The PDK used here is IHP SG13G2 with a modified .lib file: the timing, capacitance and power values were changed, while the .lef, .gds and wire RC files are unchanged. All results below are for the modified .lib, and differ from what the original PDK gives.

[src/rtl/mem_port_arbiter.sv]
// mem_port_arbiter: shares one single-ported, variable-latency memory between
// the fetch port (I) and the data port (D). D has priority; a streak limiter
// forces a pending fetch through after MAX_D_STREAK consecutive D grants.
// Optional feature macro: ARB_TIMEOUT_EN (memory-wait timeout with o_err pulse).
module mem_port_arbiter #(
  parameter int unsigned MAX_D_STREAK   = 4,
  parameter int unsigned TIMEOUT_CYCLES = 64
) (
  input  logic        i_clk,
  input  logic        i_reset_n,
  input  logic        i_iReq,
  input  logic [31:0] i_iAddr,
  output logic [31:0] o_iData,
  output logic        o_iValid,
  input  logic        i_dReq,
  input  logic        i_dWrite,
  input  logic [31:0] i_dAddr,
  input  logic [31:0] i_dWdata,
  input  logic [2:0]  i_dFunct3,
  output logic [31:0] o_dRdata,
  output logic        o_dValid,
  output logic        o_mReq,
  output logic        o_mWrite,
  output logic [31:0] o_mAddr,
  output logic [31:0] o_mWdata,
  output logic [2:0]  o_mFunct3,
  input  logic        i_mReady,
  input  logic [31:0] i_mRdata,
  output logic        o_busy,
  output logic        o_err
);

  localparam int unsigned DATA_W   = 32;
  localparam int unsigned STREAK_W = $clog2(MAX_D_STREAK + 1);
  localparam logic [DATA_W-1:0] NOP_INSN   = 32'h0000_0013;
  localparam logic [2:0]        FETCH_SIZE = 3'b010;

  // Reject configurations the streak limiter and timeout cannot honour.
  if (MAX_D_STREAK < 1 || TIMEOUT_CYCLES < 1) begin : g_bad_params
    $error("mem_port_arbiter: MAX_D_STREAK and TIMEOUT_CYCLES must be >= 1");
  end

  typedef enum logic [1:0] {
    IDLE = 2'd0,
    BUSY = 2'd1,
    DONE = 2'd2
  } state_t;

  state_t              state_q,  state_n;
  logic [STREAK_W-1:0] streak_q, streak_n;
  logic                owner_d_q, owner_d_n;
  logic                m_req_n, m_write_n;
  logic [DATA_W-1:0]   m_addr_n, m_wdata_n;
  logic [2:0]          m_funct3_n;
  logic [DATA_W-1:0]   i_data_n, d_rdata_n;
  logic                i_valid_n, d_valid_n;
  logic                busy_n, err_n;
  logic                grant_d_c, grant_i_c;

`ifdef ARB_TIMEOUT_EN
  localparam int unsigned WAIT_W = $clog2(TIMEOUT_CYCLES + 1);
  logic [WAIT_W-1:0] wait_q, wait_n;
`endif

  // Arbitration: D wins unless fetch is pending and D has used up its streak.
  always_comb begin
    grant_d_c = i_dReq && (!i_iReq || (streak_q < STREAK_W'(MAX_D_STREAK)));
    grant_i_c = !grant_d_c && i_iReq;
  end

  // Next-state and next-output logic; every registered output has a default.
  always_comb begin
    state_n    = state_q;
    streak_n   = streak_q;
    owner_d_n  = owner_d_q;
    m_req_n    = o_mReq;
    m_write_n  = o_mWrite;
    m_addr_n   = o_mAddr;
    m_wdata_n  = o_mWdata;
    m_funct3_n = o_mFunct3;
    i_data_n   = o_iData;
    d_rdata_n  = o_dRdata;
    i_valid_n  = 1'b0;
    d_valid_n  = 1'b0;
    err_n      = 1'b0;
`ifdef ARB_TIMEOUT_EN
    wait_n     = wait_q;
`endif

    unique case (state_q)
      IDLE: begin
        if (grant_d_c) begin
          state_n    = BUSY;
          owner_d_n  = 1'b1;
          m_req_n    = 1'b1;
          m_write_n  = i_dWrite;
          m_addr_n   = i_dAddr;
          m_wdata_n  = i_dWdata;
          m_funct3_n = i_dFunct3;
          if (!i_iReq) begin
            streak_n = '0;
          end else if (streak_q < STREAK_W'(MAX_D_STREAK)) begin
            streak_n = streak_q + STREAK_W'(1);
          end
`ifdef ARB_TIMEOUT_EN
          wait_n = '0;
`endif
        end else if (grant_i_c) begin
          state_n    = BUSY;
          owner_d_n  = 1'b0;
          m_req_n    = 1'b1;
          m_write_n  = 1'b0;
          m_addr_n   = i_iAddr;
          m_wdata_n  = '0;
          m_funct3_n = FETCH_SIZE;
          streak_n   = '0;
`ifdef ARB_TIMEOUT_EN
          wait_n = '0;
`endif
        end
      end

      BUSY: begin
        if (i_mReady) begin
          state_n = DONE;
          m_req_n = 1'b0;
          if (owner_d_q) begin
            d_valid_n = 1'b1;
            if (!o_mWrite) begin
              d_rdata_n = i_mRdata;
            end
          end else begin
            i_valid_n = 1'b1;
            i_data_n  = i_mRdata;
          end
        end
`ifdef ARB_TIMEOUT_EN
        else if (wait_q == WAIT_W'(TIMEOUT_CYCLES - 1)) begin
          // Memory never answered: complete the owner with a safe value.
          state_n = DONE;
          m_req_n = 1'b0;
          err_n   = 1'b1;
          if (owner_d_q) begin
            d_valid_n = 1'b1;
            d_rdata_n = '0;
          end else begin
            i_valid_n = 1'b1;
            i_data_n  = NOP_INSN;
          end
        end else begin
          wait_n = wait_q + WAIT_W'(1);
        end
`endif
      end

      DONE: begin
        state_n = IDLE;
      end

      default: begin
        state_n = IDLE;
      end
    endcase

    busy_n = (state_n != IDLE);
  end

  // State and output registers; reset abandons any access in flight.
  always_ff @(posedge i_clk or negedge i_reset_n) begin
    if (!i_reset_n) begin
      state_q   <= IDLE;
      streak_q  <= '0;
      owner_d_q <= 1'b0;
      o_mReq    <= 1'b0;
      o_mWrite  <= 1'b0;
      o_mAddr   <= '0;
      o_mWdata  <= '0;
      o_mFunct3 <= '0;
      o_iData   <= NOP_INSN;
      o_dRdata  <= '0;
      o_iValid  <= 1'b0;
      o_dValid  <= 1'b0;
      o_busy    <= 1'b0;
      o_err     <= 1'b0;
    end else begin
      state_q   <= state_n;
      streak_q  <= streak_n;
      owner_d_q <= owner_d_n;
      o_mReq    <= m_req_n;
      o_mWrite  <= m_write_n;
      o_mAddr   <= m_addr_n;
      o_mWdata  <= m_wdata_n;
      o_mFunct3 <= m_funct3_n;
      o_iData   <= i_data_n;
      o_dRdata  <= d_rdata_n;
      o_iValid  <= i_valid_n;
      o_dValid  <= d_valid_n;
      o_busy    <= busy_n;
      o_err     <= err_n;
    end
  end

`ifdef ARB_TIMEOUT_EN
  // Memory-wait counter, cleared on every grant.
  always_ff @(posedge i_clk or negedge i_reset_n) begin
    if (!i_reset_n) begin
      wait_q <= '0;
    end else begin
      wait_q <= wait_n;
    end
  end
`endif

endmodule

[config.mk]
export PLATFORM = ihp-sg13g2
export DESIGN_NAME = mem_port_arbiter
export DESIGN_NICKNAME = d
export VERILOG_FILES = /design/src/rtl/mem_port_arbiter.sv
export SDC_FILE = /design/constraint.sdc
export NUM_CORES = 1
export LEC_CHECK = 0
export ABC_AREA = 1
export BUFFER_PORTS_ARGS = -buffer_cell sg13g2_buf_2
export CAP_MARGIN = 15
export CORE_MARGIN = 24
export CORE_UTILIZATION = 54
export CTS_BUF_LIST = sg13g2_buf_4 sg13g2_buf_8 sg13g2_buf_16
export DETAILED_ROUTE_END_ITERATION = 12
export LIB_FILES = /design/modified/sg13g2_stdcell_typ_1p20V_25C.lib
export PLACE_DENSITY = 0.88
export SKIP_LAST_GASP = 1
export SYNTH_ARGS = -nofsm -noshare
export SYNTH_HDL_FRONTEND = slang
export SYNTH_SLANG_ARGS = --single-unit
[constraint.sdc]
create_clock -name i_clk -period 1.95 [get_ports i_clk]
set_input_delay 0.0975 -clock i_clk [delete_from_list [all_inputs] [get_ports i_clk]]
set_output_delay 0.0975 -clock i_clk [all_outputs]
set_load 0.02 [all_outputs]
[ihp-sg13g2_excerpts/config.mk]
# Excerpt of ihp-sg13g2/config.mk
# A value set with ?= is a default, which the design's own settings replace.
export DONT_USE_CELLS += \
sg13g2_lgcp_1 \
sg13g2_sighold \
sg13g2_slgcp_1 \
sg13g2_dfrbp_2
export MIN_ROUTING_LAYER    ?= Metal2
export MAX_ROUTING_LAYER    ?= Metal5
[ihp-sg13g2_excerpts/tech.lef]
# Excerpt of ihp-sg13g2/lef/sg13g2_tech.lef
LAYER Metal2
  TYPE ROUTING ;
  DIRECTION VERTICAL ;
  PITCH 0.48 ;
  WIDTH 0.20 ;
END Metal2
LAYER Metal3
  TYPE ROUTING ;
  DIRECTION HORIZONTAL ;
  PITCH 0.42 ;
  WIDTH 0.20 ;
END Metal3
LAYER Metal4
  TYPE ROUTING ;
  DIRECTION VERTICAL ;
  PITCH 0.48 ;
  WIDTH 0.20 ;
END Metal4
LAYER Metal5
  TYPE ROUTING ;
  DIRECTION HORIZONTAL ;
  PITCH 0.42 ;
  WIDTH 0.20 ;
END Metal5
# Excerpt of ihp-sg13g2/lef/sg13g2_stdcell.lef
SITE CoreSite
  CLASS CORE ;
  SIZE 0.48 BY 3.78 ;
END CoreSite
[ihp-sg13g2_excerpts/setRC.tcl]
# Excerpt of ihp-sg13g2/setRC.tcl
# kohm/um and pF/um, for estimates until the routed wires are extracted.
set_layer_rc -layer Metal2 -resistance 2.53519E-03 -capacitance 1.69121E-04
set_layer_rc -layer Metal3 -resistance 1.54329E-03 -capacitance 1.82832E-04
set_layer_rc -layer Metal4 -resistance 6.31424E-04 -capacitance 1.66454E-04
set_layer_rc -layer Metal5 -resistance 6.84051E-04 -capacitance 8.57431E-05
set_wire_rc -signal -resistance 2.07259E-03 -capacitance 1.73072E-04
set_wire_rc -clock -resistance 2.48603E-03 -capacitance 1.44812E-04
[ihp-sg13g2_excerpts/modified/cells.lib]
/* Modified .lib (not the original IHP SG13G2 values) */
/* An excerpt, not the whole library; the values are the modified ones that the flow read. It holds,
   for a selection of cell families, the type with the most total area after synthesis (run 1). It
   also covers part of the worst setup path after layout (run 1). Delay tables are given for some
   arcs of that path, cut to the rows and columns near its slews and loads. The other tables are
   samples, cut to their first index points. Other cells, attributes and tables are omitted. */
/* /design/modified/sg13g2_stdcell_typ_1p20V_25C.lib (modified) */
library (sg13g2_stdcell_typ_1p20V_25C) {
  delay_model : table_lookup;
  capacitive_load_unit (1,pf);
  leakage_power_unit : "1pW";
  time_unit : "1ns";
  voltage_unit : "1V";
  input_threshold_pct_fall : 50;
  input_threshold_pct_rise : 50;
  nom_voltage : 1.2;
  output_threshold_pct_fall : 50;
  output_threshold_pct_rise : 50;
  slew_lower_threshold_pct_fall : 20;
  slew_lower_threshold_pct_rise : 20;
  slew_upper_threshold_pct_fall : 80;
  slew_upper_threshold_pct_rise : 80;
  power_lut_template (POWER_7x7ds1) {
    variable_1 : input_transition_time;
    variable_2 : total_output_net_capacitance;
  }
  lu_table_template (TIMING_DELAY_7x7ds1) {
    variable_1 : input_net_transition;
    variable_2 : total_output_net_capacitance;
  }
  power_lut_template (passive_POWER_7x1ds1) {
    variable_1 : input_transition_time;
  }
  cell (sg13g2_and2_1) {
    area : 9.072;
    cell_leakage_power : 129.353;
    pin (X) {
      direction : "output";
      function : "(A*B)";
      timing () {
        related_pin : "A";
        timing_sense : positive_unate;
        timing_type : combinational;
        cell_rise (TIMING_DELAY_7x7ds1) {
          index_1 ("0.0186, 0.0966, 0.174");
          index_2 ("0.001, 0.0234, 0.039");
          values ( \
            "0.106739, 0.217482, 0.287844", \
            "0.158564, 0.270874, 0.341114", \
            "0.192574, 0.306214, 0.376817" \
          );
        }
      }
    }
    pin (A) {
      direction : "input";
      capacitance : 0.00254256;
      rise_capacitance : 0.00254437;
      fall_capacitance : 0.00254074;
    }
    pin (B) {
      direction : "input";
      capacitance : 0.00253612;
      rise_capacitance : 0.0025895;
      fall_capacitance : 0.00248274;
    }
  }
  cell (sg13g2_buf_2) {
    area : 9.072;
    pin (X) {
      direction : "output";
      function : "A";
      timing () {
        related_pin : "A";
        timing_sense : positive_unate;
        timing_type : combinational;
        cell_fall (TIMING_DELAY_7x7ds1) {
          index_1 ("0.0966, 0.174, 0.3294");
          index_2 ("0.001, 0.0468, 0.078");
          values ( \
            "0.13918, 0.229013, 0.279382", \
            "0.17329, 0.265847, 0.316435", \
            "0.221413, 0.320773, 0.371278" \
          );
        }
      }
    }
    pin (A) {
      direction : "input";
      capacitance : 0.00256687;
      rise_capacitance : 0.00260974;
      fall_capacitance : 0.00252401;
    }
  }
  cell (sg13g2_buf_4) {
    area : 14.5152;
    cell_leakage_power : 333.98;
    pin (X) {
      direction : "output";
      function : "A";
    }
    pin (A) {
      direction : "input";
      capacitance : 0.00362811;
      rise_capacitance : 0.00378202;
      fall_capacitance : 0.00347421;
    }
  }
  cell (sg13g2_dfrbpq_1) {
    area : 48.9888;
    cell_leakage_power : 796.405;
    pin (Q) {
      direction : "output";
      function : "IQ";
      timing () {
        related_pin : "CLK";
        timing_sense : non_unate;
        timing_type : rising_edge;
        cell_fall (TIMING_DELAY_7x7ds1) {
          index_1 ("0.0186, 0.0966");
          index_2 ("0.001, 0.0234");
          values ( \
            "0.225256, 0.305312", \
            "0.280165, 0.360405" \
          );
        }
      }
    }
    pin (CLK) {
      direction : "input";
      capacitance : 0.00213265;
      rise_capacitance : 0.0022864;
      fall_capacitance : 0.00195328;
      internal_power () {
        rise_power (passive_POWER_7x1ds1) {
          index_1 ("0.0186, 0.0966, 0.174");
          values ( \
            "0.00950025, 0.00916803, 0.00919073" \
          );
        }
      }
    }
    pin (D) {
      direction : "input";
      capacitance : 0.00109311;
      rise_capacitance : 0.00108534;
      fall_capacitance : 0.00110088;
    }
    pin (RESET_B) {
      direction : "input";
      capacitance : 0.00391673;
      rise_capacitance : 0.00392437;
      fall_capacitance : 0.00391035;
    }
    ff (IQ,IQN) {
      clear : "RESET_B'";
      clocked_on : "CLK";
      next_state : "D";
    }
  }
  cell (sg13g2_inv_1) {
    area : 5.4432;
    cell_leakage_power : 91.9847;
    pin (Y) {
      direction : "output";
      function : "!(A)";
      timing () {
        related_pin : "A";
        timing_sense : negative_unate;
        timing_type : combinational;
        cell_rise (TIMING_DELAY_7x7ds1) {
          index_1 ("0.0186, 0.0966");
          index_2 ("0.001, 0.0234, 0.039");
          values ( \
            "0.0217986, 0.0899907, 0.135825", \
            "0.0422234, 0.135022, 0.182683" \
          );
        }
      }
      internal_power () {
        related_pin : "A";
        rise_power (POWER_7x7ds1) {
          index_1 ("0.0186, 0.0966, 0.174");
          index_2 ("0.001, 0.0234, 0.039");
          values ( \
            "0.00135135, 0.00173775, 0.00173244", \
            "0.00135095, 0.00152266, 0.00159088", \
            "0.00151425, 0.00147308, 0.0015143" \
          );
        }
      }
    }
    pin (A) {
      direction : "input";
      capacitance : 0.00266673;
      rise_capacitance : 0.00271486;
      fall_capacitance : 0.00261861;
    }
  }
  cell (sg13g2_nand2_1) {
    area : 7.2576;
    cell_leakage_power : 93.4324;
    pin (Y) {
      direction : "output";
      function : "!(A*B)";
      timing () {
        related_pin : "A";
        timing_sense : negative_unate;
        timing_type : combinational;
        cell_rise (TIMING_DELAY_7x7ds1) {
          index_1 ("0.0186, 0.0966, 0.174");
          index_2 ("0.001, 0.0234, 0.039");
          values ( \
            "0.0224908, 0.0859917, 0.128795", \
            "0.0432685, 0.128218, 0.172548", \
            "0.0536375, 0.161675, 0.2113" \
          );
        }
      }
      internal_power () {
        related_pin : "B";
        rise_power (POWER_7x7ds1) {
          index_1 ("0.0186, 0.0966, 0.174");
          index_2 ("0.001, 0.0234");
          values ( \
            "0.0013427, 0.00144426", \
            "0.0012377, 0.00135056", \
            "0.00131778, 0.00130811" \
          );
        }
      }
    }
    pin (A) {
      direction : "input";
      capacitance : 0.00331882;
      rise_capacitance : 0.00336679;
      fall_capacitance : 0.00327085;
    }
    pin (B) {
      direction : "input";
      capacitance : 0.00342484;
      rise_capacitance : 0.00356043;
      fall_capacitance : 0.00328923;
    }
  }
  cell (sg13g2_nand3_1) {
    area : 9.072;
    pin (Y) {
      direction : "output";
      function : "!(A*B*C)";
      timing () {
        related_pin : "A";
        timing_sense : negative_unate;
        timing_type : combinational;
        cell_fall (TIMING_DELAY_7x7ds1) {
          index_1 ("0.0186, 0.0966");
          index_2 ("0.001, 0.0234, 0.039");
          values ( \
            "0.0434903, 0.178441, 0.270573", \
            "0.0687264, 0.21491, 0.307567" \
          );
        }
      }
    }
    pin (A) {
      direction : "input";
      capacitance : 0.00331174;
      rise_capacitance : 0.0033531;
      fall_capacitance : 0.00327037;
    }
    pin (B) {
      direction : "input";
      capacitance : 0.00346091;
      rise_capacitance : 0.00358215;
      fall_capacitance : 0.00333968;
    }
    pin (C) {
      direction : "input";
      capacitance : 0.00342605;
      rise_capacitance : 0.00356529;
      fall_capacitance : 0.0032868;
    }
  }
  cell (sg13g2_nor2_1) {
    area : 7.2576;
    cell_leakage_power : 88.7281;
    pin (Y) {
      direction : "output";
      function : "!(A+B)";
      timing () {
        related_pin : "A";
        timing_sense : negative_unate;
        timing_type : combinational;
        cell_rise (TIMING_DELAY_7x7ds1) {
          index_1 ("0.0186, 0.0966, 0.174");
          index_2 ("0.001, 0.0234");
          values ( \
            "0.0432063, 0.178105", \
            "0.0675789, 0.210161", \
            "0.080822, 0.238132" \
          );
        }
      }
    }
    pin (A) {
      direction : "input";
      capacitance : 0.0026758;
      rise_capacitance : 0.00265072;
      fall_capacitance : 0.00270088;
    }
    pin (B) {
      direction : "input";
      capacitance : 0.00256877;
      rise_capacitance : 0.00263364;
      fall_capacitance : 0.0025039;
    }
  }
  cell (sg13g2_o21ai_1) {
    area : 9.072;
    cell_leakage_power : 125.374;
    pin (Y) {
      direction : "output";
      function : "!((A1+A2)*B1)";
      timing () {
        related_pin : "A1";
        timing_sense : negative_unate;
        timing_type : combinational;
        cell_rise (TIMING_DELAY_7x7ds1) {
          index_1 ("0.0186, 0.0966");
          index_2 ("0.001, 0.0234, 0.039");
          values ( \
            "0.0815466, 0.272825, 0.4038", \
            "0.116325, 0.312359, 0.44368" \
          );
        }
      }
    }
    pin (A1) {
      direction : "input";
      capacitance : 0.00256238;
      rise_capacitance : 0.00263278;
      fall_capacitance : 0.00249198;
    }
    pin (A2) {
      direction : "input";
      capacitance : 0.00253886;
      rise_capacitance : 0.00268093;
      fall_capacitance : 0.00239678;
    }
    pin (B1) {
      direction : "input";
      capacitance : 0.00243932;
      rise_capacitance : 0.00250771;
      fall_capacitance : 0.00237093;
    }
  }
  cell (sg13g2_tielo) {
    area : 7.2576;
    cell_leakage_power : 59.5834;
    pin (L_LO) {
      direction : "output";
      function : "0";
    }
  }
}
The following results are with the modified .lib, not the original.
### Yosys cells after proc, flatten, opt, wreduce, memory -nomap -nowiden

Index checks and enable logic that the tools add are counted.

* reduce and logical (&&, ||, !) cells: 14
* add/subtract/negate cells: 1
* bitwise gates (word level): 2
* equal/unequal tests: 4
* mux-type cells: 27
* magnitude comparators: 1

Operators by type and width (number)
* 32-bit 2-to-1 mux: 4
* 3-bit 2-to-1 mux: 6
* 1-bit 2-to-1 mux: 12
* 3-bit AND reduction: 3
* 2-bit 2-to-1 mux: 3
* 2-bit nonzero test: 3
* 2-bit case mux with 2 select lines: 1
* 4-bit AND reduction: 1
* 3-bit by 1-bit adder with 3-bit output, second input constant: 1
* 3-bit < comparator, second input constant: 1
* 3-bit by 2-bit != test with 1-bit output, second input constant: 1
* 3-bit != test, second input constant: 1
* 2-bit by 1-bit == test with 1-bit output, second input constant: 1
* 1-bit logical AND: 2
* 1-bit logical NOT: 2
* 2-bit logical NOT: 1
* 2-bit != test, second input constant: 1
* 1-bit NOT: 2
* 1-bit case mux with 2 select lines: 1
* 2-bit AND reduction: 1
* 1-bit logical OR: 1

* input bits: 137
* output and inout port bits: 137
* flip-flop bits (word level): 142
* logic and storage cells: 62

### Depth between registers and ports, before layout

Gate-level depths: netlist (run 1).

* depth after elaboration: 9
* mapped depth: 9
* gate-level depth less buffers: 6

### Worst setup path after synthesis (run 1)

No wires, ideal clock.

* path kind: register -> register
* from: reg state_q[1]
* to: reg o_mWdata[10]
* clock period less this slack: 1.152 ns
* stages on the path, launching flop included: 9
* arrival: 0.982 ns
* path slack: 0.798 ns
* setup time: 0.171 ns
* path buffers: 3
* data required time: 1.779 ns
* cells stage by stage: dfrbpq_1 -> nor2_1 -> nand2b_1 -> buf_8 -> nor2_2 -> buf_8 -> buf_16 -> nand2_2 -> nand2_1

* word-level cells in the longest chain between the ends: 2

Ends and longest elaborated chain
* start, declared: line 49 `state_t state_q, state_n;`
* start signal, assigned: line 186 `state_q <= state_n;`
* 2-bit logical NOT: line 90 `unique case (state_q)`
* 2-bit AND reduction (no source line)
* end signal, assigned: line 192 `o_mWdata <= m_wdata_n;`
* end, declared: line 25 `output logic [31:0] o_mWdata,`

Every way passes these cells.
A chain may end at the register's enable or synchronous reset.

### Final worst setup path (run 1)

* from: reg streak_q[2]
* to: reg o_mAddr[27]

* word-level cells in the longest chain between the ends: 7
* elaborated cells on any way between the ends: 8
* those cells by class: 1 x order compare; 1 x mux; 6 x reduce/logical

Ends and longest elaborated chain
* start, declared: line 50 `logic [STREAK_W-1:0] streak_q, streak_n;`
* start signal, assigned: line 187 `streak_q <= streak_n;`
* 3-bit < comparator *: line 67 `grant_d_c = i_dReq && (!i_iReq || (streak_q < STREAK_W'(MAX_D_STREAK)));`
* 1-bit logical OR *: line 67
* 1-bit logical AND *: line 67
* 1-bit logical NOT: line 68 `grant_i_c = !grant_d_c && i_iReq;`
* 1-bit logical AND: line 68
* 2-bit nonzero test (no source line)
* 2-bit AND reduction (no source line)
* end signal, assigned: line 191 `o_mAddr <= m_addr_n;`
* end, declared: line 24 `output logic [31:0] o_mAddr,`

Every way passes the cells marked *; elsewhere a longest branch is shown, timed or not.

### Cells and area after synthesis (run 1), for the excerpt's cell types

Cells by type
* dfrbpq_1: number 142, area 6956.4 um^2
* nand2_1: number 278, area 2017.6 um^2
* nand3_1: number 98, area 889.1 um^2
* inv_1: number 104, area 566.1 um^2
* o21ai_1: number 34, area 308.4 um^2
* buf_4: number 13, area 188.7 um^2
* buf_2: number 15, area 136.1 um^2
* nor2_1: number 7, area 50.8 um^2
* and2_1: number 1, area 9.1 um^2
* tielo: number 1, area 7.3 um^2
* types not in the excerpt (8): number 58, area 723.9 um^2
* all cells: number 751, area 11853.5 um^2

### Worst setup path after layout (run 1), arc by arc

With extracted wires. A load is pins plus wire; the timer also models wire resistance, so a delay can differ from the table's value at that load.

* path kind: register -> register
* clock arrival at the launching flip-flop: 0.5348 ns

Arc by arc
* dfrbpq_1: pins CLK to Q, edges rise to fall, input wire delay 0.0000 ns, input slew 0.0351 ns, load 0.0169 pF, cell delay 0.2936 ns
* nand2_2: pins B to Y, edges fall to rise, input wire delay 0.0002 ns, input slew 0.0873 ns, load 0.0356 pF, cell delay 0.1065 ns
* nand2_1: pins A to Y, edges rise to fall, input wire delay 0.0002 ns, input slew 0.0923 ns, load 0.0376 pF, cell delay 0.2196 ns
* buf_2: pins A to X, edges fall to fall, input wire delay 0.0002 ns, input slew 0.2176 ns, load 0.0458 pF, cell delay 0.2781 ns
* nand2_1: pins A to Y, edges fall to rise, input wire delay 0.0010 ns, input slew 0.1242 ns, load 0.0069 pF, cell delay 0.0716 ns
* nand3_1: pins A to Y, edges rise to fall, input wire delay 0.0001 ns, input slew 0.0552 ns, load 0.0057 pF, cell delay 0.0845 ns
* dlygate4sd3_1: pins A to X, edges fall to fall, input wire delay 0.0001 ns, input slew 0.0802 ns, load 0.0052 pF, cell delay 0.5830 ns
* nand2_1: pins A to Y, edges fall to rise, input wire delay 0.0001 ns, input slew 0.0615 ns, load 0.0018 pF, cell delay 0.0365 ns

* arrival: 2.2101 ns
* data required time: 2.3211 ns
* path slack: 0.1110 ns

The following results are with the modified .lib, not the original.
==> reports/qor_table.md, run 1 <==
| Item | Reported |
|---|---|
| Hold/Removal Path Class | primary input to flip-flop |
| Number of antenna violations at the first check in global routing | 0 |
| Worst hold slack | 61.5 ps |
| Arrival time reported for the critical path endpoint | 2210 ps |
| Final Hold Fails | 0 |
| DPL Wire Length | 24000 um |
| Chip Width | 196 um |
| Flip-flop and latch count after synthesis | 142 |
| Global route total overflow | 0 |
| CTS clk-pin slew, worst paths | 40 ps |
| Site row count | 38 |
| Combinational family with the most area after synthesis | simple AND/OR/NAND/NOR gates |
| Data required time at the worst endpoint | 2320 ps |
| Total wirelength of the detailed-routed design | 41900 um |
| Hold_sp | i_dReq |
| Violations in the final reports | fanout limit |
| Transition at the pin with the smallest max-transition slack | 364 ps |
| Category of the critical setup timing path | flip-flop to flip-flop |
| Setup total negative slack | 0 ps |
| Antenna-violating nets left | 0 |
| Post-DR vias/cell | 6.08 |
| Commonest cells after routing, fill and taps aside | 279 x sg13g2_buf_2, 278 x sg13g2_nand2_1, 142 x sg13g2_dfrbpq_1 |
| DR DRC count | 0 |
| CTS H-Tree Depth | 5 |
| Layout overhead on the synthesized area | 53.7% |
| Wire length of the first global-routing pass | 60500 um |
| Final worst path period share | 0.943 |
| CTS buffer count | 49 |
| Xor/xnor cell area share of the yosys netlist | 0 |
| Distinct cell type count after synthesis | 18 |
| Complex-gate fraction of the synthesized area | 0.0260 |
| Number of tap cells inserted | 0 |
| Via count of the first global-routing pass | 7452 |
| Final count of negative-setup-slack endpoints | 0 |
| Shortest period the worst path allows | 1840 ps |
| WL/cell | 33.1 um |
| Highest Clock Rate | 544 MHz |
| Post-Place Cells | 1066 |
| Ratio of total power to cell area | 592 nW/um2 |
| Total track usage | 0.142 |
| Clock latency on the worst-skew pair | 550 ps |
| Number of cells in the finished layout apart from fillers | 1265 |
| Max Slew Vio Count | 0 |
| Post-place instance area | 14400 um2 |
| Net Count, Synth | 888 |
| Outcome | finished, violations left |
| Mux share of post-synthesis cell area | 0 |
| Ratio of cells with drive above 1 in the final layout | 0.290 |
| Initial cell density of the core | 0.558 |
| Post-Syn Area | 11900 um2 |
| Clock Root Buffer | sg13g2_buf_8 |
| Worst setup path start | streak_q[2]$_DFFE_PN0P_ |
| Count of fill cells added during filler insertion | 629 |
| Total iterations of the first detailed-routing run | 5 |
| Chip Height | 196 um |
| Design area | 18200 um2 |
| Sort of element at the end of the critical path | flip-flop |
| Max-fanout violation count | 1 |
| Worst reg2reg path startpoint | streak_q[2]$_DFFE_PN0P_ |
| Count of warnings emitted by yosys | 1 |
| Clock tree from TritonCTS | built |
| Reported leakage power | 447 nW |
| Headroom to the max-slew limit | 0.855 |
| Syn avg cell area | 15.8 um2 |
| Sequential area share after synthesis | 0.587 |
| Count of port buffers added during placement | 272 |
| Max Root-Sink Buffers | 3 |
| Placeable Area | 21200 um2 |
| Die Outline Area | 38500 um2 |
| N_diodes | 0 |
| I/O pin cnt | 274 |
| Maximum number of pins on one net before global-route repair | 17 |
| Highest ir drop seen on vdd | 6290 uV |
| Sequential cell area | 6960 um2 |
| Routability congestion estimate | 0.600 |
| Multi-input logic area | 3720 um2 |
| Type of element launching the critical path | flip-flop |
| Count of maximum capacitance violations | 0 |
| Share of synthesized cell area in and, or, nand and nor gates | 0.287 |
| Clock sink count | 142 |
| Clk_skew | 15.0 ps |
| Number of nets in the final layout | 1390 |
| Largest fanout on the critical path | 8 |
| Most common cell after layout, fill and taps aside | sg13g2_buf_2 |
| Iteration-0 DRC Markers | 741 |
| Total vias in the final route | 7695 |
| Unrepaired setup endpoints after global routing | false |
| Synthesized instance count | 751 |
[area by class of cell]
class,count,area share
clock buffers,49,0.0825
clock inverters,14,0.00418
inverters,104,0.0311
multi-input cells,459,0.204
flip-flops and latches,142,0.382
tie cells,1,0.000398
repair buffers,496,0.296
[sequential cells by signal (all words and copies together), names as in the netlist]
| name | cells |
|---|---|
| o_iData | 32 |
| o_mAddr | 32 |
| o_iValid | 1 |
| o_mWdata | 32 |
| o_busy | 1 |
| streak_q | 3 |
| state_q | 2 |
| owner_d_q | 1 |
| o_dValid | 1 |
| o_mReq | 1 |
| o_dRdata | 32 |
| o_mFunct3 | 3 |
| o_mWrite | 1 |
[where the power goes]
| group | switching, W | internal, W |
|---|---|---|
| Sequential | 0.000495 | 0.00483 |
| Combinational | 0.00209 | 0.000825 |
| Clock | 0.00106 | 0.00148 |
[per-layer routing]
metal   GRT usage  vias up  wire (um)
Metal5          0        -         10
Metal4     0.0355        8       5700
Metal3      0.177      610      15100
Metal2      0.384     3649      21100
Metal1          -     3428          -
[synth_stat cells]
master	count	area, um2
sg13g2_nand2_2	31	337
sg13g2_nand3_1	98	889
sg13g2_buf_8	3	70.8
sg13g2_buf_16	3	136
sg13g2_buf_4	13	189
sg13g2_nand2b_1	2	18.1
sg13g2_nor2_1	7	50.8
sg13g2_nand3b_1	1	12.7
sg13g2_tielo	1	7.26
sg13g2_nor2_2	3	32.7
sg13g2_o21ai_1	34	308
sg13g2_nand2_1	278	2020
sg13g2_buf_2	15	136
sg13g2_buf_1	11	79.8
sg13g2_nor3_1	4	36.3
sg13g2_and2_1	1	9.07
sg13g2_dfrbpq_1	142	6960
sg13g2_inv_1	104	566
[path summary, 6_finish.rpt]
| kind | to | slack (ps) | cells after the start |
|---|---|---|---|
| worst max-delay path | o_mAddr[27]$_DFFE_PN0P_ | 110 | 7 |
| min in group asynchronous | o_iData[1]$_DFFE_PN1P_ | 120 | 2 |
| worst min register to register | o_dRdata[5]$_DFFE_PN0P_ | 390 | 2 |
| max in group asynchronous | o_mAddr[12]$_DFFE_PN0P_ | 1210 | 3 |
| worst min-delay path | o_mFunct3[1]$_DFFE_PN0P_ | 60 | 5 |
| worst max register to register | o_mAddr[27]$_DFFE_PN0P_ | 110 | 7 |
[logic make-up after synthesis]
logic type,Yosys count
AND/OR/NAND/NOR,425
flip-flops,142
other,1
buffers and inverters,149
AO/OA/AOI/OAI,34
[worst max-delay path, stage by stage, from the launching register on]
cell	delay, ps
sg13g2_dfrbpq_1	290
sg13g2_nand2_2	110
sg13g2_nand2_1	220
sg13g2_buf_2	280
sg13g2_nand2_1	70
sg13g2_nand3_1	80
sg13g2_dlygate4sd3_1	580
sg13g2_nand2_1	40
[what timing repair did]
| action | CTS | global route |
|---|---|---|
| setup buffers | 0 | 0 |
| endpoints found under the hold margin | 139 | 0 |
| hold buffers | 136 | 0 |
| gates resized for setup | 0 | 3 |
| setup endpoints to repair | 0 | 4 |
[per-stage QoR]
stage	utilization	worst slack (ps)	total power (W)
after floorplan	-	798	0.00670
after global placement	0.679	422	0.00782
after detailed placement	0.679	368	0.00791
after CTS	0.858	78.9	0.0106
after global routing	0.858	31.3	0.0112
final	0.858	111	0.0108
No activity file was read; power rests on OpenSTA's default activity.
==> run 2: changes to the inputs <==
Settings changed: BUFFER_PORTS_ARGS -buffer_cell sg13g2_buf_2 to -buffer_cell sg13g2_buf_4.
The following results are with the modified .lib, not the original.
==> reports/qor_table.md, run 2 (synthesized netlist as in run 1, its figures left out) <==
| Item | Reported | Delta |
|---|---|---|
| Outcome | finished, violations left |  |
| Violations in the final reports | fanout limit, setup timing |  |
| DR DRC count | 0 | unchanged |
| Reported leakage power | 413 nW | -7.7% |
| Worst setup path start | state_q[1]$_DFF_PN0_ |  |
| Max Slew Vio Count | 0 | unchanged |
| CTS clk-pin slew, worst paths | 40 ps | about the same |
| Post-DR vias/cell | 6.48 | +6.5% |
| Initial cell density of the core | 0.558 | unchanged |
| Final worst path period share | 1.00 | +0.0594 |
| Unrepaired setup endpoints after global routing | true |  |
| CTS H-Tree Depth | 5 | unchanged |
| Count of maximum capacitance violations | 0 | unchanged |
| Layout overhead on the synthesized area | 66.8% |  |
| Max Root-Sink Buffers | 3 | unchanged |
| Clock sink count | 142 | unchanged |
| Total iterations of the first detailed-routing run | 5 | unchanged |
| DPL Wire Length | 25100 um | +4.3% |
| Site row count | 38 | unchanged |
| Setup total negative slack | -4.89 ps | -4.89 ps |
| Number of nets in the final layout | 1391 | +0.072% |
| Global route total overflow | 0 | unchanged |
| Headroom to the max-slew limit | 0.845 | -0.0100 |
| Die Outline Area | 38500 um2 | unchanged |
| Transition at the pin with the smallest max-transition slack | 389 ps | +25.2 ps |
| Antenna-violating nets left | 0 | unchanged |
| Chip Width | 196 um | unchanged |
| Hold/Removal Path Class | primary input to async pin |  |
| Number of antenna violations at the first check in global routing | 0 | unchanged |
| Arrival time reported for the critical path endpoint | 2340 ps | +130 ps |
| Final Hold Fails | 0 | unchanged |
| Count of port buffers added during placement | 272 | unchanged |
| N_diodes | 0 | unchanged |
| Total vias in the final route | 8202 | +6.6% |
| Ratio of cells with drive above 1 in the final layout | 0.297 | +0.00688 |
| CTS buffer count | 49 | unchanged |
| Via count of the first global-routing pass | 7740 | +3.9% |
| I/O pin cnt | 274 | unchanged |
| Sort of element at the end of the critical path | flip-flop |  |
| Shortest period the worst path allows | 1950 ps | +116 ps |
| Tot Pwr | 0.0115 W | +7.1% |
| Clk_skew | 33.9 ps | +18.9 ps |
| Total track usage | 0.156 | +0.0134 |
| Worst reg2reg path startpoint | state_q[1]$_DFF_PN0_ |  |
| Most common cell after layout, fill and taps aside | sg13g2_buf_4 |  |
| Min setup slack post-route | -4.89 ps | -116 ps |
| Total wirelength of the detailed-routed design | 49100 um | +17% |
| Category of the critical setup timing path | flip-flop to flip-flop |  |
| Final count of negative-setup-slack endpoints | 1 | +1 |
| Number of tap cells inserted | 0 | unchanged |
| Commonest cells after routing, fill and taps aside | 280 x sg13g2_buf_4, 278 x sg13g2_nand2_1, 142 x sg13g2_dfrbpq_1 |  |
| Placeable Area | 21200 um2 | unchanged |
| Max-fanout violation count | 1 | unchanged |
| Chip Height | 196 um | unchanged |
| Data required time at the worst endpoint | 2330 ps | about the same |
| Type of element launching the critical path | flip-flop |  |
| Clock Root Buffer | sg13g2_buf_8 |  |
| WL/cell | 38.8 um | +17% |
| Routability congestion estimate | 0.588 | -2.1% |
| Total setup buffers inserted after CTS | 0 | unchanged |
| Ratio of total power to cell area | 584 nW/um2 | -1.3% |
| Clock tree from TritonCTS | built |  |
| Maximum number of pins on one net before global-route repair | 17 | unchanged |
| Largest fanout on the critical path | 7 | -1 |
| Highest Clock Rate | 512 MHz | -5.9% |
| Iteration-0 DRC Markers | 992 | +34% |
| Clock latency on the worst-skew pair | 570 ps | +20 ps |
| Highest ir drop seen on vdd | 9540 uV | +52% |
| Wire length of the first global-routing pass | 66300 um | +9.5% |
| Flop-to-flop setup slack | -5 ps | -120 ps |
==> run 2: cell count changes in the layout (fill, tap and decap cells not counted) <==
cell / change
sg13g2_buf_1: -10
sg13g2_buf_2: -269
sg13g2_buf_4: +279
sg13g2_buf_8: -1
sg13g2_dlygate4sd3_1: +2
==> run 2: area by class of cell <==
| cell class | instances | area (um2) |
|---|---|---|
| Sequential cell | 142 | 6960 |
| Timing Repair Buffer | 497 | 6940 |
| Multi-Input combinational cell | 459 | 3720 |
| Clock buffer | 49 | 1500 |
| Fill cell | 406 | 1470 |
| Inverter | 104 | 566 |
| Clock inverter | 14 | 76.2 |
| Tie cell | 1 | 7.26 |
==> run 2: metal layers <==
metal / GRT usage / part of all wire / wire (um)
Metal5: 0 / 0.0013 / 64
Metal4: 0.0329 / 0.16 / 7610
Metal3: 0.194 / 0.36 / 17500
Metal2: 0.425 / 0.49 / 23900
==> run 2: path summary, 6_finish.rpt <==
| kind | endpoint | cells past startpoint |
|---|---|---|
| max | o_mAddr[3]$_DFFE_PN0P_ | 7 |
| min | state_q[0]$_DFF_PN0_ | 2 |
| max reg2reg | o_mAddr[3]$_DFFE_PN0P_ | 7 |
| min reg2reg | o_mWdata[14]$_DFFE_PN0P_ | 2 |
| max in group asynchronous | o_mAddr[18]$_DFFE_PN0P_ | 4 |
| min in group i_clk | o_mAddr[2]$_DFFE_PN0P_ | 5 |
==> run 2: power by group <==
part           total (W)  internal (W)  switching [W]
logic            0.00351       0.00117        0.00233
clock network    0.00260       0.00149        0.00111
registers        0.00544       0.00483       0.000613
==> run 2: metrics by stage <==
step,hold WS (ps),worst slack (ps),cells,util,cell area [um2]
after floorplan,205,798,751,-,11900
after global placement,301,318,1065,0.747,15900
after detailed placement,304,218,1065,0.747,15900
after CTS,86.8,19.1,1266,0.928,19700
after global routing,121,-72.1,1266,0.931,19800
final,154,-4.89,1266,0.931,19800
==> run 2: what timing repair did <==
action	in CTS	in global routing
endpoints found under the hold margin	139	0
hold buffers	138	0
setup endpoints to repair	0	22
gates resized for setup	0	17
==> run 2: critical path: stages (launching register included) <==
cell and delay [ps]:
sg13g2_dfrbpq_1 310, sg13g2_nor2_1 150, sg13g2_nand2b_1 190, sg13g2_buf_4 220, sg13g2_buf_1 200, sg13g2_nand2_1 90
sg13g2_nand2_1 70, sg13g2_dlygate4sd3_1 550
==> run 3: changes to the inputs <==
Settings changed: ABC_AREA 1 to unset, SLEW_MARGIN set to 10.
The following results are with the modified .lib, not the original.
==> reports/qor_table.md, run 3 <==
| Item | Reported | Delta |
|---|---|---|
| Type of element launching the critical path | flip-flop |  |
| Count of port buffers added during placement | 272 | unchanged |
| Highest Clock Rate | 543 MHz | +6.2% |
| Chip Width | 194 um | -0.94% |
| Setup total negative slack | 0 ps | +4.89 ps |
| Global route total overflow | 0 | unchanged |
| Final worst path period share | 0.944 | -0.0582 |
| Count of warnings emitted by yosys | 1 | unchanged |
| Leading post-synthesis cells by cell area | sg13g2_dfrbpq_1 60%, sg13g2_mux2_1 9.6%, sg13g2_o21ai_1 5.8%, sg13g2_a221oi_1 4.0%, sg13g2_inv_1 3.6% |  |
| CTS clk-pin slew, worst paths | 40 ps | about the same |
| Max Root-Sink Buffers | 3 | unchanged |
| Post-DR vias/cell | 6.73 | +4.0% |
| Final count of negative-setup-slack endpoints | 0 | -1 |
| I/O pin cnt | 274 | unchanged |
| Switching power | 0.00378 W | -6.9% |
| Clk_skew | 10.1 ps | -23.8 ps |
| Headroom to the max-slew limit | 0.856 | +0.0108 |
| Distinct cell type count after synthesis | 28 | +10 |
| Via count of the first global-routing pass | 6986 | -9.7% |
| WL/cell | 39.3 um | +1.4% |
| Total vias in the final route | 7132 | -13% |
| Transition at the pin with the smallest max-transition slack | 362 ps | -27.0 ps |
| Clock tree from TritonCTS | built |  |
| Chip Height | 194 um | -0.94% |
| Unrepaired setup endpoints after global routing | false |  |
| Hold/Removal Path Class | primary input to async pin |  |
| Category of the critical setup timing path | flip-flop to flip-flop |  |
| Total track usage | 0.146 | -0.00955 |
| Synth Flop Type | sg13g2_dfrbpq_1 |  |
| Max Slew Vio Count | 0 | unchanged |
| Commonest cells after routing, fill and taps aside | 272 x sg13g2_buf_4, 142 x sg13g2_dfrbpq_1, 105 x sg13g2_dlygate4sd3_1 |  |
| Outcome | finished, violations left |  |
| Share of the synthesized area in the top cell type | 0.602 | +0.0150 |
| Cell internal pwr | 0.00787 W | +5.2% |
| Dominant cell by count in the synthesized netlist | sg13g2_dfrbpq_1 |  |
| Antenna-violating nets left | 0 | unchanged |
| Number of antenna violations at the first check in global routing | 0 | unchanged |
| Cell type contributing the most total cell area after synthesis | sg13g2_dfrbpq_1 |  |
| Net Count, Synth | 708 | -20% |
| Sequential group share of total power | 0.476 | +0.005 |
| Routability congestion estimate | 0.591 | +0.56% |
| Count of maximum capacitance violations | 0 | unchanged |
| Sequential area share after synthesis | 0.602 | +0.0150 |
| Reported leakage power | 427 nW | +3.4% |
| N_diodes | 0 | unchanged |
| CTS H-Tree Depth | 5 | unchanged |
| Tot Pwr | 0.0117 W | +0.92% |
| Worst hold slack | 68.1 ps | -85.6 ps |
| Max-fanout violation count | 1 | unchanged |
| Ratio of total power to cell area | 614 nW/um2 | +5.2% |
| Largest fanout on the critical path | 8 | +1 |
| Portion of total power attributed to the clock network | 0.218 | -0.007 |
| Clock Root Buffer | sg13g2_buf_8 |  |
| Wire length of the first global-routing pass | 59500 um | -10% |
| Synth cell count leaders | 142 x sg13g2_dfrbpq_1, 76 x sg13g2_inv_1, 74 x sg13g2_o21ai_1, 61 x sg13g2_mux2_1, 35 x sg13g2_nand4_1 |  |
| Switching share of power | 0.324 | -0.0273 |
| Placeable Area | 21000 um2 | -1.3% |
| Final Hold Fails | 0 | unchanged |
| Combinational fraction of design power | 0.307 | +0.003 |
| Maximum number of pins on one net before global-route repair | 17 | unchanged |
| Number of tap cells inserted | 0 | unchanged |
| Sort of element at the end of the critical path | flip-flop |  |
| Violations in the final reports | fanout limit |  |
| Iteration-0 DRC Markers | 900 | -9.3% |
| Shortest period the worst path allows | 1840 ps | -113 ps |
| Synthesized instance count | 571 | -24% |
| DPL Wire Length | 26000 um | +3.9% |
| Total iterations of the first detailed-routing run | 5 | unchanged |
| Initial cell density of the core | 0.552 | -0.00668 |
| Clock sink count | 142 | unchanged |
| Clock latency on the worst-skew pair | 560 ps | about the same |
| Ratio of cells with drive above 1 in the final layout | 0.313 | +0.0156 |
| Most common cell after layout, fill and taps aside | sg13g2_buf_4 |  |
| Syn avg cell area | 20.2 um2 | +28% |
| Site row count | 38 | unchanged |
| Number of nets in the final layout | 1184 | -15% |
| Flip-flop and latch count after synthesis | 142 | unchanged |
| Data required time at the worst endpoint | 2260 ps | -70 ps |
| DR DRC count | 0 | unchanged |
| Fin util | 0.905 | -0.0258 |
| Highest ir drop seen on vdd | 9760 uV | +2.3% |
| Arrival time reported for the critical path endpoint | 2150 ps | -190 ps |
| CTS buffer count | 49 | unchanged |
| Post-Syn Area | 11600 um2 | -2.5% |
| Die Outline Area | 37800 um2 | -1.9% |
| Layout overhead on the synthesized area | 64.1% |  |
| Total wirelength of the detailed-routed design | 41600 um | -15% |
-- run 3: cell types whose count changed in the layout (fill, tap and decap cells not counted), sizes merged, moves of 15 or more --
cell         previous run  this run
a221oi                  0        32
a22oi                   0        33
and2                    1        34
buf                   408       423
dlygate4sd3           138       105
inv                   118        91
mux2                    0        61
nand2                 309         3
nand3                  98         1
nand4                   0        35
o21ai                  34        74
-- run 3: through the flow --
step                      instances  worst slack [ps]  area, um2
after global routing           1059              21.8      19000
after floorplan                 571               663      11600
after global placement          891               386      15700
after CTS                      1059               208      19000
final                          1059               109      19000
after detailed placement        891               275      15700
-- run 3: power groups by stage --
stage          Sequential [W]  Combinational (W)  Clock, W
2_1_floorplan         0.00601           0.000961         0
3_3_place_gp          0.00543            0.00316         0
3_5_place_dp          0.00548            0.00325         0
4_1_cts               0.00546            0.00341   0.00248
5_1_grt               0.00561            0.00379   0.00269
6_report              0.00554            0.00358   0.00254
-- run 3: what timing repair did --
item,4_1_cts,5_1_grt
setup buffers,0,0
hold buffers,105,0
resized for setup,0,1
setup endpoints to repair,0,3
hold endpoints to repair,137,0
-- run 3: final cells by class --
class	instances	area (um2)
clock buffers	49	1500
clock inverters	14	76.2
fillers	431	1990
inverters	77	421
multi-input cells	297	3580
flip-flops and latches	142	6960
tie cells	1	7.26
repair buffers	479	6430
-- run 3: layer usage --
metal / GRT usage / share of wire / wire length [um] / up-vias
Metal5: 0 / 0.000072 / 3 / -
Metal4: 0.0184 / 0.086 / 3590 / 2
Metal3: 0.209 / 0.42 / 17500 / 523
Metal2: 0.378 / 0.49 / 20500 / 3490
Metal1: - / - / - / 3117
-- run 3: worst paths after layout --
kind	slack [ps]	endpoint	start	depth (start not counted)
max	110	o_mAddr[24]$_DFFE_PN0P_	state_q[0]$_DFF_PN0_	5
min	70	o_mAddr[14]$_DFFE_PN0P_	i_reset_n	2
max reg2reg	110	o_mAddr[24]$_DFFE_PN0P_	state_q[0]$_DFF_PN0_	5
min reg2reg	420	o_mWdata[11]$_DFFE_PN0P_	o_mWdata[11]$_DFFE_PN0P_	2
max in group asynchronous	1250	o_mAddr[21]$_DFFE_PN0P_	i_reset_n	3
min in group i_clk	70	o_mAddr[20]$_DFFE_PN0P_	i_dAddr[20]	4
-- run 3: logic make-up after synthesis --
logic type	count (synthesis)	synth area share
other	1	0.000628
buffers and inverters	131	0.0882
AO/OA/AOI/OAI	143	0.134
AND/OR/NAND/NOR	93	0.0799
multiplexers	61	0.0958
flip-flops	142	0.602
-- run 3: worst max-delay path, cell delays in order, from the launching register on --
cell	delay, ps
sg13g2_dfrbpq_1	320
sg13g2_or2_1	330
sg13g2_buf_2	250
sg13g2_buf_1	230
sg13g2_a221oi_1	250
sg13g2_a22oi_1	210
